**config.mk**
```make
export PLATFORM = asap7
export DESIGN_NAME = tanh_in_quant_4bit
export DESIGN_NICKNAME = d
export VERILOG_FILES = /design/src/rtl/tanh_in_quant_4bit.sv
export SDC_FILE = /design/constraint.sdc
export NUM_CORES = 1
export LEC_CHECK = 0
export ABC_AREA = 1
export BUFFER_PORTS_ARGS = -buffer_cell BUFx2_ASAP7_75t_R
export CORE_AREA = 1.5 1.5 11.8 12
export CORNER = BC
export CTS_CLUSTER_SIZE = 25
export DETAILED_ROUTE_END_ITERATION = 8
export DIE_AREA = 0 0 13.3 13.5
export GPL_TIMING_DRIVEN = 0
export HOLD_SLACK_MARGIN = 12.0
export PLACE_DENSITY = 0.61
export REMOVE_ABC_BUFFERS = 1
export SLEW_MARGIN = 20
export SYNTH_ARGS = -nofsm -noshare
export SYNTH_HDL_FRONTEND = slang
export SYNTH_SLANG_ARGS = --single-unit
```
**constraint.sdc**
```tcl
# times in ps, capacitances in fF
create_clock -name clk -period 180 [get_ports clk]
set_input_delay 36 -clock clk [delete_from_list [all_inputs] [get_ports clk]]
set_output_delay 36 -clock clk [all_outputs]
set_load 1 [all_outputs]
```
**src/rtl/tanh_in_quant_4bit.sv**
```systemverilog
// Two-stage shift/saturate quantiser feeding a 4-bit tanh lookup; valid/ready on both sides.
// Optional build macro TANH_QUANT_ROUND_EN: round half up before the shift (default: truncate).
module tanh_in_quant_4bit #(
  parameter int IN_W  = 16,
  parameter int CNT_W = 8
) (
  input  logic             clk,
  input  logic             rst,
  input  logic             in_valid,
  output logic             in_ready,
  input  logic [IN_W-1:0]  in_data,
  input  logic [3:0]       shift,
  output logic             out_valid,
  input  logic             out_ready,
  output logic [3:0]       Out1,
  input  logic             sat_clr,
  output logic [CNT_W-1:0] sat_cnt
);

  localparam logic signed [IN_W:0] CODE_MAX = (IN_W+1)'(7);
  localparam logic signed [IN_W:0] CODE_MIN = -(IN_W+1)'(8);

  logic                   s1_valid;
  logic signed [IN_W:0]   s1_data;
  logic                   s2_valid;
  logic [3:0]             s2_code;
  logic                   s2_clip;

  logic                   s2_take;
  logic                   deliver;
  logic signed [IN_W:0]   ext;
  logic signed [IN_W:0]   s1_next;
  logic [3:0]             sat_code;
  logic                   sat_clip;

  // S2 can load when empty or when its current code leaves this cycle.
  assign s2_take   = !s2_valid | out_ready;
  assign in_ready  = !s1_valid | s2_take;
  assign deliver   = s2_valid & out_ready;
  assign out_valid = s2_valid;
  assign Out1      = s2_code;

  // One guard bit keeps the rounding increment from overflowing at the positive limit.
  always_comb begin
    ext = {in_data[IN_W-1], in_data};
`ifdef TANH_QUANT_ROUND_EN
    if (shift != 4'd0)
      ext = ext + ((IN_W+1)'(1) << (shift - 4'd1));
`endif
    s1_next = ext >>> shift;
  end

  always_comb begin
    sat_code = s1_data[3:0];
    sat_clip = 1'b0;
    if (s1_data > CODE_MAX) begin
      sat_code = 4'b0111;
      sat_clip = 1'b1;
    end else if (s1_data < CODE_MIN) begin
      sat_code = 4'b1000;
      sat_clip = 1'b1;
    end
  end

  always_ff @(posedge clk) begin
    if (rst) begin
      s1_valid <= 1'b0;
      s1_data  <= '0;
      s2_valid <= 1'b0;
      s2_code  <= '0;
      s2_clip  <= 1'b0;
    end else begin
      if (in_ready) begin
        s1_valid <= in_valid;
        if (in_valid)
          s1_data <= s1_next;
      end
      if (s2_take) begin
        s2_valid <= s1_valid;
        if (s1_valid) begin
          s2_code <= sat_code;
          s2_clip <= sat_clip;
        end
      end
    end
  end

  always_ff @(posedge clk) begin
    if (rst || sat_clr)
      sat_cnt <= '0;
    else if (deliver && s2_clip && (sat_cnt != '1))
      sat_cnt <= sat_cnt + 1'b1;
  end

endmodule
```
==> results of run 1 <==
==> logic make-up after synthesis <==
| kind of cell | Yosys count | synth area share |
|---|---|---|
| compound gates | 106 | 0.326 |
| simple gates | 123 | 0.321 |
| buf+inv | 54 | 0.0811 |
| flops | 31 | 0.250 |
| xor+xnor | 5 | 0.0222 |
==> Yosys cell counts (all sizes together), types with 3 or more instances <==
cell type   n  share of area
BUF        10          0.023
NAND2      55           0.14
AOI21      37           0.12
NOR3        4          0.018
AO21       14          0.034
OA21       17          0.048
AND3        3         0.0073
OAI21      36           0.12
DFFHQN     31           0.25
INV        44          0.059
AND2       15          0.036
NOR2       41           0.10
NAND3       3          0.013
XOR2        5          0.022
==> layout make-up <==
type / count / area share
inverters: 44 / 0.0515
repair buffers: 43 / 0.0785
clock buffers: 8 / 0.0179
flip-flops and latches: 31 / 0.217
multi-input cells: 234 / 0.582
well taps: 76 / 0.0532
==> metal layers <==
layer  up-vias  GRT usage
M6           0          0
M2        1315      0.104
M5           0     0.0116
M4          14     0.0166
M3          97     0.0828
M1        1104          -
M7           -          0
==> final timing paths <==
check | from | end | slack [ps] | depth (start not counted)
setup reg to reg | sat_cnt[0] | sat_cnt[4] | 7 | 7
hold reg to reg | sat_cnt[7] | sat_cnt[7] | 42 | 1
setup / recovery | sat_cnt[0] | sat_cnt[4] | 7 | 7
hold / removal | in_valid | s1_valid | 14 | 2
==> registers in the layout, indices dropped and copies added, names as in the netlist <==
register	cells
Out1	4
out_valid	1
s1_data	16
s1_valid	1
s2_clip	1
sat_cnt	8
==> cell usage in the layout, fill, tap and decap left out, types with 4 or more instances in the layout <==
| cell | instances |
|---|---|
| INVx1 | 36 |
| BUFx2 | 45 |
| BUFx3 | 4 |
| DFFHQNx1 | 31 |
| OA21x2 | 17 |
| AOI21x1 | 37 |
| NOR3x1 | 4 |
| OAI21x1 | 36 |
| AND2x2 | 15 |
| AO21x1 | 14 |
| XOR2x2 | 5 |
| NOR2x1 | 38 |
| NAND2x1 | 52 |
==> critical path, stage by stage, from the launching register on <==
cell      delay (ps)
DFFHQNx1          53
NOR2x2            20
NAND3x1           22
NOR3x1            19
AOI21x1           13
BUFx6f            17
NAND2x1            8
AOI21x1            8
==> repair_timing <==
| item | CTS | global route |
|---|---|---|
| resized for setup | 1 | 2 |
| endpoints found under the setup margin | 20 | 8 |
| setup buffers | 5 | 0 |
| pin swaps | 3 | 0 |
==> power by group <==
part	switching, mW	internal, mW
clock	0.0881	0.0886
sequential	0.0116	0.277
combinational	0.118	0.0751
total	0.217	0.441
==> metrics by stage <==
step | setup TNS, ps | std cells
3_5_place_dp | -635 | 423
5_1_grt | 0 | 436
2_1_floorplan | 0 | 309
6_report | 0 | 436
4_1_cts | 0 | 436
3_3_place_gp | -617 | 423
==> flow_summary.yaml, run 1 <==
worst_setup_path:
  kind_of_start_point_of_the_critical_path: "flip-flop"
  timing.critical_path.to_type: "flip-flop"
  critical_path.max_fanout: 7
  critPathKind: "flip-flop to flip-flop"
  arrival_ps: 200
  cp_data_required_time_ps: 207
synth:
  syn_area_um2: 36.1
  ys_ff_latch: 31
  ys_dominant_reg_cell: "DFFHQNx1"
  syn_avg_cell_area_um2: 0.113
  synth.yosys.seq_area_share: 0.250
  synth.lib_cells_used.distinct: 25
  synthesis.yosys.warnings: 1
  synth_cells: 319
  postSynth.asyncResetShare: 0
floorplanning:
  floorplan.initialDensity: 0.343
  row_count: 38
  chipHeight_um: 13.5
  dieArea_um2: 180
  chipWidth_um: 13.3
  floorplan.io_pins: 39
  placeable_area_um2: 105
global_route:
  largest_net_degree_at_the_start_of_global_routing: 23
  grt_pass1_wl_um: 1080
  grt_overflow_total: 0
  first_global_vias: 2442
  grt_util_all_layers: 0.0442
route:
  vias_per_cell: 5.80
  firstDrtPassIters: 2
  wirelength_per_cell_um: 1.42
  drt_first_iter_violations: 26
  drtAntennaViolNets: 0
  wl_m2_um: 277
  top_metal_used: "M5"
  wl_m3_um: 275
  routed_wl_um: 620
  detailroute.wirelength.m4_um: 52
  drc: 0
  via_count: 2530
clocking:
  clock-root-buffer: "BUFx2"
  htree_levels: 2
  tritoncts: "built"
  total_clock_sinks: 31
  cts-hold-fix-buffers: 0
  cts_inserted_buffers: 5
  clk_latency_ps: 37
  clockBufferDepth: 2
  clock_transition_time_at_the_flip_flop_clock_pins_of_the_worst_setup_and_hold_paths_ps: 22
status:
  run_status: "complete, no violations"
timing:
  finalHoldWorstSlack_ps: 13.9
  skew_ps: 3.37
  final_hold_viol_count: 0
  setup_repair_after_global_routing_missed_its_margin: "false"
  worst_slew_margin_rel: 0.623
  worst_slew_pin_slew_ps: 121
  timing_max_transition_violations_final: 0
  final.period_utilization: 0.963
  setup_viol: 0
  clock_period_minus_final_worst_setup_slack_ps: 173
  post-route-worst-setup-slack_ps: 6.72
  fmax_mhz: 5770
final_layout:
  post-route-util: 0.395
  area_growth_syn_to_layout_pct: 15.2
  drive_gt1_frac: 0.286
  nFillCells: 560
  diodes: 0
  layout.nets: 384
  register_area_um2: 9.04
  area_used_by_multi_input_combinational_logic_um2: 24.2
  post_route_design_area_um2: 41.6
power_and_ir_drop:
  cellLeakagePower_nw: 24.0
  worst_ir_drop_vdd_mv: 5.08
  power.density_cell_area_nw_per_um2: 15800
  fin_total_pwr_mw: 0.658
place:
  numPortBuffers: 38
  placement.setup.worst_slack_ps: -53.2
  global_placer_s_final_weighted_congestion: 0.501
  place_area_um2: 40.3
  place.detailed.hpwl_um: 519
flow_run:
  max-cap-violations: 0
hold_path:
  worst_hold_path_type: "input pin to flip-flop"
Note: power is estimated with default switching activity, not from simulation.
==> run 2, diff against run 1 <==
--- a/config.mk
+++ b/config.mk
@@ -7,6 +7,8 @@
 export LEC_CHECK = 0
 export ABC_AREA = 1
 export BUFFER_PORTS_ARGS = -buffer_cell BUFx2_ASAP7_75t_R
+export CELL_PAD_IN_SITES_DETAIL_PLACEMENT = 1
+export CELL_PAD_IN_SITES_GLOBAL_PLACEMENT = 2
 export CORE_AREA = 1.5 1.5 11.8 12
 export CORNER = BC
 export CTS_CLUSTER_SIZE = 25
@@ -14,8 +16,9 @@
 export DIE_AREA = 0 0 13.3 13.5
 export GPL_TIMING_DRIVEN = 0
 export HOLD_SLACK_MARGIN = 12.0
-export PLACE_DENSITY = 0.61
+export PLACE_DENSITY = 0.85
 export REMOVE_ABC_BUFFERS = 1
+export SKIP_LAST_GASP = 1
 export SLEW_MARGIN = 20
 export SYNTH_ARGS = -nofsm -noshare
 export SYNTH_HDL_FRONTEND = slang
==> run 2 against run 1 <==
Against the previous run: sequential power about the same; fmax grew 0.33%; routed wire length increased by 6.6%; clock power fell by 10%; sequential share of layout area hardly changed; sequential cell count stayed put; global-route usage grew 0.34 points; register-to-register slack improved by 3 ps.
==> flow_summary.yaml, run 2 (synthesis gave the netlist of run 1 again) <==
status:
  run_status: "complete, no violations"
worst_setup_path:
  critPathCapture: "s1_data[9]"
  regToRegEndpoint: "Out1[1]"
  timing.critical_path.mode_cell: "NAND2x1"
  worst_r2r_startpoint: "out_valid"
  arrival_ps: 200
  critical_path_depth: 9
  slowest_stage: "BUFx2"
  timing.critical_path.from: "shift[0]"
  reg2reg_setup_slack_ps: 9
  critical_path.max_fanout: 22
  cp_data_required_time_ps: 207
  timing.critical_path.to_type: "flip-flop"
  kind_of_start_point_of_the_critical_path: "input pin"
  critPathKind: "input pin to flip-flop"
  worstPathCellList: "BUFx2 > INVx2 > NAND2x1 > AND2x2 > NAND2x1 > NAND2x1 > OAI21x1 > NAND2x1 > AOI21x1"
  worst_path_largest_cell_delay_ps: 35
  cp.buffers_inverters: 2
  worst-r2r-cell-count: 8
  worst_path_dominant_cell_family: "buffers and inverters"
timing:
  clock_period_minus_final_worst_setup_slack_ps: 173
  post-route-worst-setup-slack_ps: 7.29
  finalHoldWorstSlack_ps: 15.0
  fmax_mhz: 5790
  timing_max_transition_violations_final: 0
  skew_ps: 2.45
  worst_slew_pin_slew_ps: 120
  setup_viol: 0
  final.period_utilization: 0.960
  final_hold_viol_count: 0
  worst_slew_margin_rel: 0.624
  setup_repair_after_global_routing_missed_its_margin: "false"
final_layout:
  layout.cells.most_common_list: "NAND2x1 (52), BUFx2 (44), NOR2x1 (38)"
  register_ranked_first_by_flip_flop_count: "s1_data"
  area_used_by_multi_input_combinational_logic_um2: 24.2
  most_common_cell_after_layout_fill_and_taps_aside: "NAND2x1"
  register_area_um2: 9.05
  layout.nets: 384
  nFillCells: 719
  diodes: 0
  area_growth_syn_to_layout_pct: 15.2
  drive_gt1_frac: 0.289
  largest_reg_flops: 16
global_route:
  grt_util_all_layers: 0.0475
  first_global_vias: 2584
  grt_pass1_wl_um: 1160
  grt_overflow_total: 0
  largest_net_degree_at_the_start_of_global_routing: 23
power_and_ir_drop:
  power.density_cell_area_nw_per_um2: 15400
  worst_ir_drop_vdd_mv: 5.11
  cellLeakagePower_nw: 24.0
floorplanning:
  row_count: 38
  chipWidth_um: 13.3
  chipHeight_um: 13.5
  floorplan.io_pins: 39
  placeable_area_um2: 105
  floorplan.initialDensity: 0.343
  dieArea_um2: 180
clocking:
  htree_levels: 2
  clk_latency_ps: 37
  tritoncts: "built"
  clockBufferDepth: 2
  clock_transition_time_at_the_flip_flop_clock_pins_of_the_worst_setup_and_hold_paths_ps: 21
  clock-root-buffer: "BUFx2"
  total_clock_sinks: 31
  cts_inserted_buffers: 5
route:
  vias_per_cell: 5.82
  drtAntennaViolNets: 0
  wirelength_per_cell_um: 1.52
  wl_m2_um: 295
  detailroute.wirelength.m4_um: 32
  via_count: 2537
  routed_wl_um: 661
  firstDrtPassIters: 3
  drt_first_iter_violations: 43
  wl_m3_um: 318
  drc: 0
place:
  placement.setup.worst_slack_ps: -54.4
  place.detailed.hpwl_um: 561
  global_placer_s_final_weighted_congestion: 0.492
  numPortBuffers: 38
hold_path:
  hp-start: "in_valid"
  worst_hold_path_type: "input pin to flip-flop"
flow_run:
  max-cap-violations: 0
[run 2: cell type report]
type                    count  share of cell area
clock buffers               8              0.0161
repair buffers             43              0.0799
flip-flops and latches     31               0.218
inverters                  44              0.0512
well taps                  76              0.0533
multi-input cells         234               0.582
[run 2: routing by layer]
layer / vias to the layer above / global-route usage / share of wire
M7: - / 0 / 0
M6: 0 / 0 / 0
M5: 0 / 0.0119 / 0.023
M4: 15 / 0.0168 / 0.048
M3: 56 / 0.0952 / 0.48
M2: 1362 / 0.107 / 0.45
M1: 1104 / - / -
[run 2: worst min-delay path by stage]
stage | to | slack [ps] | depth (start not counted)
after floorplan | Out1[0] | 31 | 1
after global placement | sat_cnt[7] | 41 | 1
after detailed placement | sat_cnt[7] | 42 | 1
after CTS | s1_valid | 14 | 2
after global routing | s1_valid | 12 | 2
final | s1_valid | 15 | 2
[run 2: repair_timing]
| item | in CTS | in global routing |
|---|---|---|
| pin swaps | 3 | 0 |
| hold buffers | 0 | 0 |
| gates resized for setup | 1 | 2 |
| setup buffers | 5 | 0 |
| endpoints found under the setup margin | 22 | 7 |
[run 2: per-stage QoR]
step                instances  area (um^2)  power (mW)  utilization  setup TNS (ps)
finish                    436         41.6       0.641        0.395               0
global route              436         41.6       0.666        0.395               0
CTS                       436         41.5       0.646        0.395               0
detailed placement        423         40.3       0.491        0.383            -666
global placement          423         40.3       0.490        0.383            -651
floorplan                 309         35.3       0.446            -               0
[run 2: power by group]
| group | switching, mW | total, mW | internal [mW] |
|---|---|---|---|
| Clock | 0.0879 | 0.159 | 0.0709 |
| Combinational | 0.118 | 0.194 | 0.0755 |
| Sequential | 0.0115 | 0.288 | 0.277 |
| Total | 0.218 | 0.641 | 0.423 |
==> run 3, diff against run 2 <==
--- a/config.mk
+++ b/config.mk
@@ -16,6 +16,7 @@
 export DIE_AREA = 0 0 13.3 13.5
 export GPL_TIMING_DRIVEN = 0
 export HOLD_SLACK_MARGIN = 12.0
+export MAX_ROUTING_LAYER = M5
 export PLACE_DENSITY = 0.85
 export REMOVE_ABC_BUFFERS = 1
 export SKIP_LAST_GASP = 1
==> constraint.sdc (replaced) <==
# times in ps, capacitances in fF
create_clock -name clk -period 180 [get_ports clk]
set_input_delay 36 -clock clk [delete_from_list [all_inputs] [get_ports clk]]
set_output_delay 36 -clock clk [all_outputs]
set_load 0.5 [all_outputs]
==> run 3 against run 2 <==
Against the previous run: clock-buffer cell count is the same; fmax shrank 0.50%; sequential share of layout area is the same; clock power is essentially flat; largest power group unchanged; highest routed layer unchanged.
==> flow_summary.yaml, run 3 (synthesis gave the netlist of run 1 again) <==
floorplanning:
  chipHeight_um: 13.5
  placeable_area_um2: 105
  floorplan.initialDensity: 0.343
  floorplan.io_pins: 39
  dieArea_um2: 180
  chipWidth_um: 13.3
  row_count: 38
worst_setup_path:
  kind_of_start_point_of_the_critical_path: "input pin"
  timing.critical_path.to_type: "flip-flop"
  worstPathCellList: "BUFx2 > INVx2 > NAND2x1 > AND2x2 > NAND2x1 > NAND2x1 > OAI21x1 > NAND2x1 > AOI21x1"
  arrival_ps: 201
  slowest_stage: "BUFx2"
  timing.critical_path.mode_cell: "NAND2x1"
  cp.buffers_inverters: 2
  worst_path_dominant_cell_family: "buffers and inverters"
  worst-r2r-cell-count: 8
  critical_path.max_fanout: 22
  critical_path_depth: 9
  critPathKind: "input pin to flip-flop"
  worst_path_largest_cell_delay_ps: 35
  cp_data_required_time_ps: 207
global_route:
  first_global_vias: 2609
  gr-usage-m2: 0.110
  groute.layer.m3.usage: 0.0954
  largest_net_degree_at_the_start_of_global_routing: 23
  grt_overflow_total: 0
  grt_util_all_layers: 0.0619
  grt.busiest_layer: "M2"
  grt_pass1_wl_um: 1160
  global_route.usage.m4: 0.0131
final_layout:
  diodes: 0
  post_route_design_area_um2: 41.6
  layout.cells.most_common_list: "NAND2x1 (52), BUFx2 (44), NOR2x1 (38)"
  register_ranked_first_by_flip_flop_count: "s1_data"
  largest_reg_flops: 16
  layout.nets: 384
  drive_gt1_frac: 0.289
  most_common_cell_after_layout_fill_and_taps_aside: "NAND2x1"
  area_growth_syn_to_layout_pct: 15.2
power_and_ir_drop:
  power.density_cell_area_nw_per_um2: 15400
  internal_power_contribution_mw: 0.423
  fin_total_pwr_mw: 0.640
  seq_power_share: 0.450
  cellLeakagePower_nw: 24.0
  netSwitchingFraction: 0.339
  worst_ir_drop_vdd_mv: 5.12
  power.switching_mw: 0.217
  combPwrFrac: 0.302
  clockPowerShare: 0.248
route:
  routed_wl_um: 661
  drc: 0
  drt_first_iter_violations: 27
  drtAntennaViolNets: 0
  wirelength_per_cell_um: 1.52
  vias_per_cell: 5.85
  firstDrtPassIters: 3
  via_count: 2551
timing:
  timing_max_transition_violations_final: 0
  setup_repair_after_global_routing_missed_its_margin: "false"
  clock_period_minus_final_worst_setup_slack_ps: 174
  worst_slew_pin_slew_ps: 120
  final_hold_viol_count: 0
  final.period_utilization: 0.964
  worst_slew_margin_rel: 0.625
  skew_ps: 2.45
  fmax_mhz: 5760
  setup_viol: 0
clocking:
  clock_transition_time_at_the_flip_flop_clock_pins_of_the_worst_setup_and_hold_paths_ps: 21
  htree_levels: 2
  clock-root-buffer: "BUFx2"
  tritoncts: "built"
  cts_inserted_buffers: 5
  total_clock_sinks: 31
  clk_latency_ps: 36
  cts-hold-fix-buffers: 0
  clockBufferDepth: 2
place:
  place.detailed.hpwl_um: 561
  global_placer_s_final_weighted_congestion: 0.510
  numPortBuffers: 38
  place_area_um2: 40.3
hold_path:
  worst_hold_path_type: "input pin to flip-flop"
  cell_count_of_the_worst_hold_path: 2
flow_run:
  max-cap-violations: 0
status:
  run_status: "complete, no violations"
## run 3: cell counts in the layout (fill, tap and decap cells not counted)
Identical to the previous run, type by type.
## run 3: worst paths after layout
kind | from | endpoint | slack, ps
setup reg to reg | out_valid | Out1[1] | 9
setup / recovery | shift[0] | s1_data[9] | 6
hold / removal | in_valid | s1_valid | 15
hold reg to reg | sat_cnt[7] | sat_cnt[7] | 42
## run 3: worst reg2reg max path, stage delays in order (launching register included)
cell and delay, ps:
DFFHQNx1 44, INVx3 9, NAND2x2 12, INVx1 10, NOR2x1 12, INVx1 22
AOI21x1 28, NAND2x1 11, AOI21x1 10
## run 3: area by class of cell
cell class                 count  area, um^2
clock buffer                   8       0.671
fill                         719        63.7
inverter                      44        2.13
multi-input combinational    234        24.2
sequential                    31        9.05
tap                           76        2.22
timing repair buffer          43        3.32
## run 3: metal layers
layer | vias up | wire [um]
M1 | 1104 | -
M2 | 1372 | 302
M3 | 60 | 318
M4 | 15 | 26
M5 | 0 | 13
M6 | 0 | 0
M7 | - | 0
## run 3: what timing repair did
item / 4_1_cts / 5_1_grt
resized for setup: 1 / 2
setup buffers: 5 / 0
setup endpoints to repair: 22 / 7
pin swaps: 3 / 0
## run 3: metrics by stage
stage	utilization	std cells	hold slack [ps]	worst slack [ps]	setup TNS [ps]
2_1_floorplan	-	309	30.7	6.87	0
3_3_place_gp	0.383	423	41.2	-53.7	-652
3_5_place_dp	0.383	423	41.8	-54.5	-668
4_1_cts	0.395	436	14.0	1.56	0
5_1_grt	0.395	436	12.4	0.305	0
6_report	0.395	436	15.1	6.42	0
## run 3: power by group through the flow
stage / clock (mW) / sequential, mW / combinational [mW]
2_1_floorplan: 0 / 0.297 / 0.148
3_3_place_gp: 0 / 0.298 / 0.191
3_5_place_dp: 0 / 0.298 / 0.192
4_1_cts: 0.162 / 0.288 / 0.196
5_1_grt: 0.171 / 0.289 / 0.205
6_report: 0.159 / 0.288 / 0.193
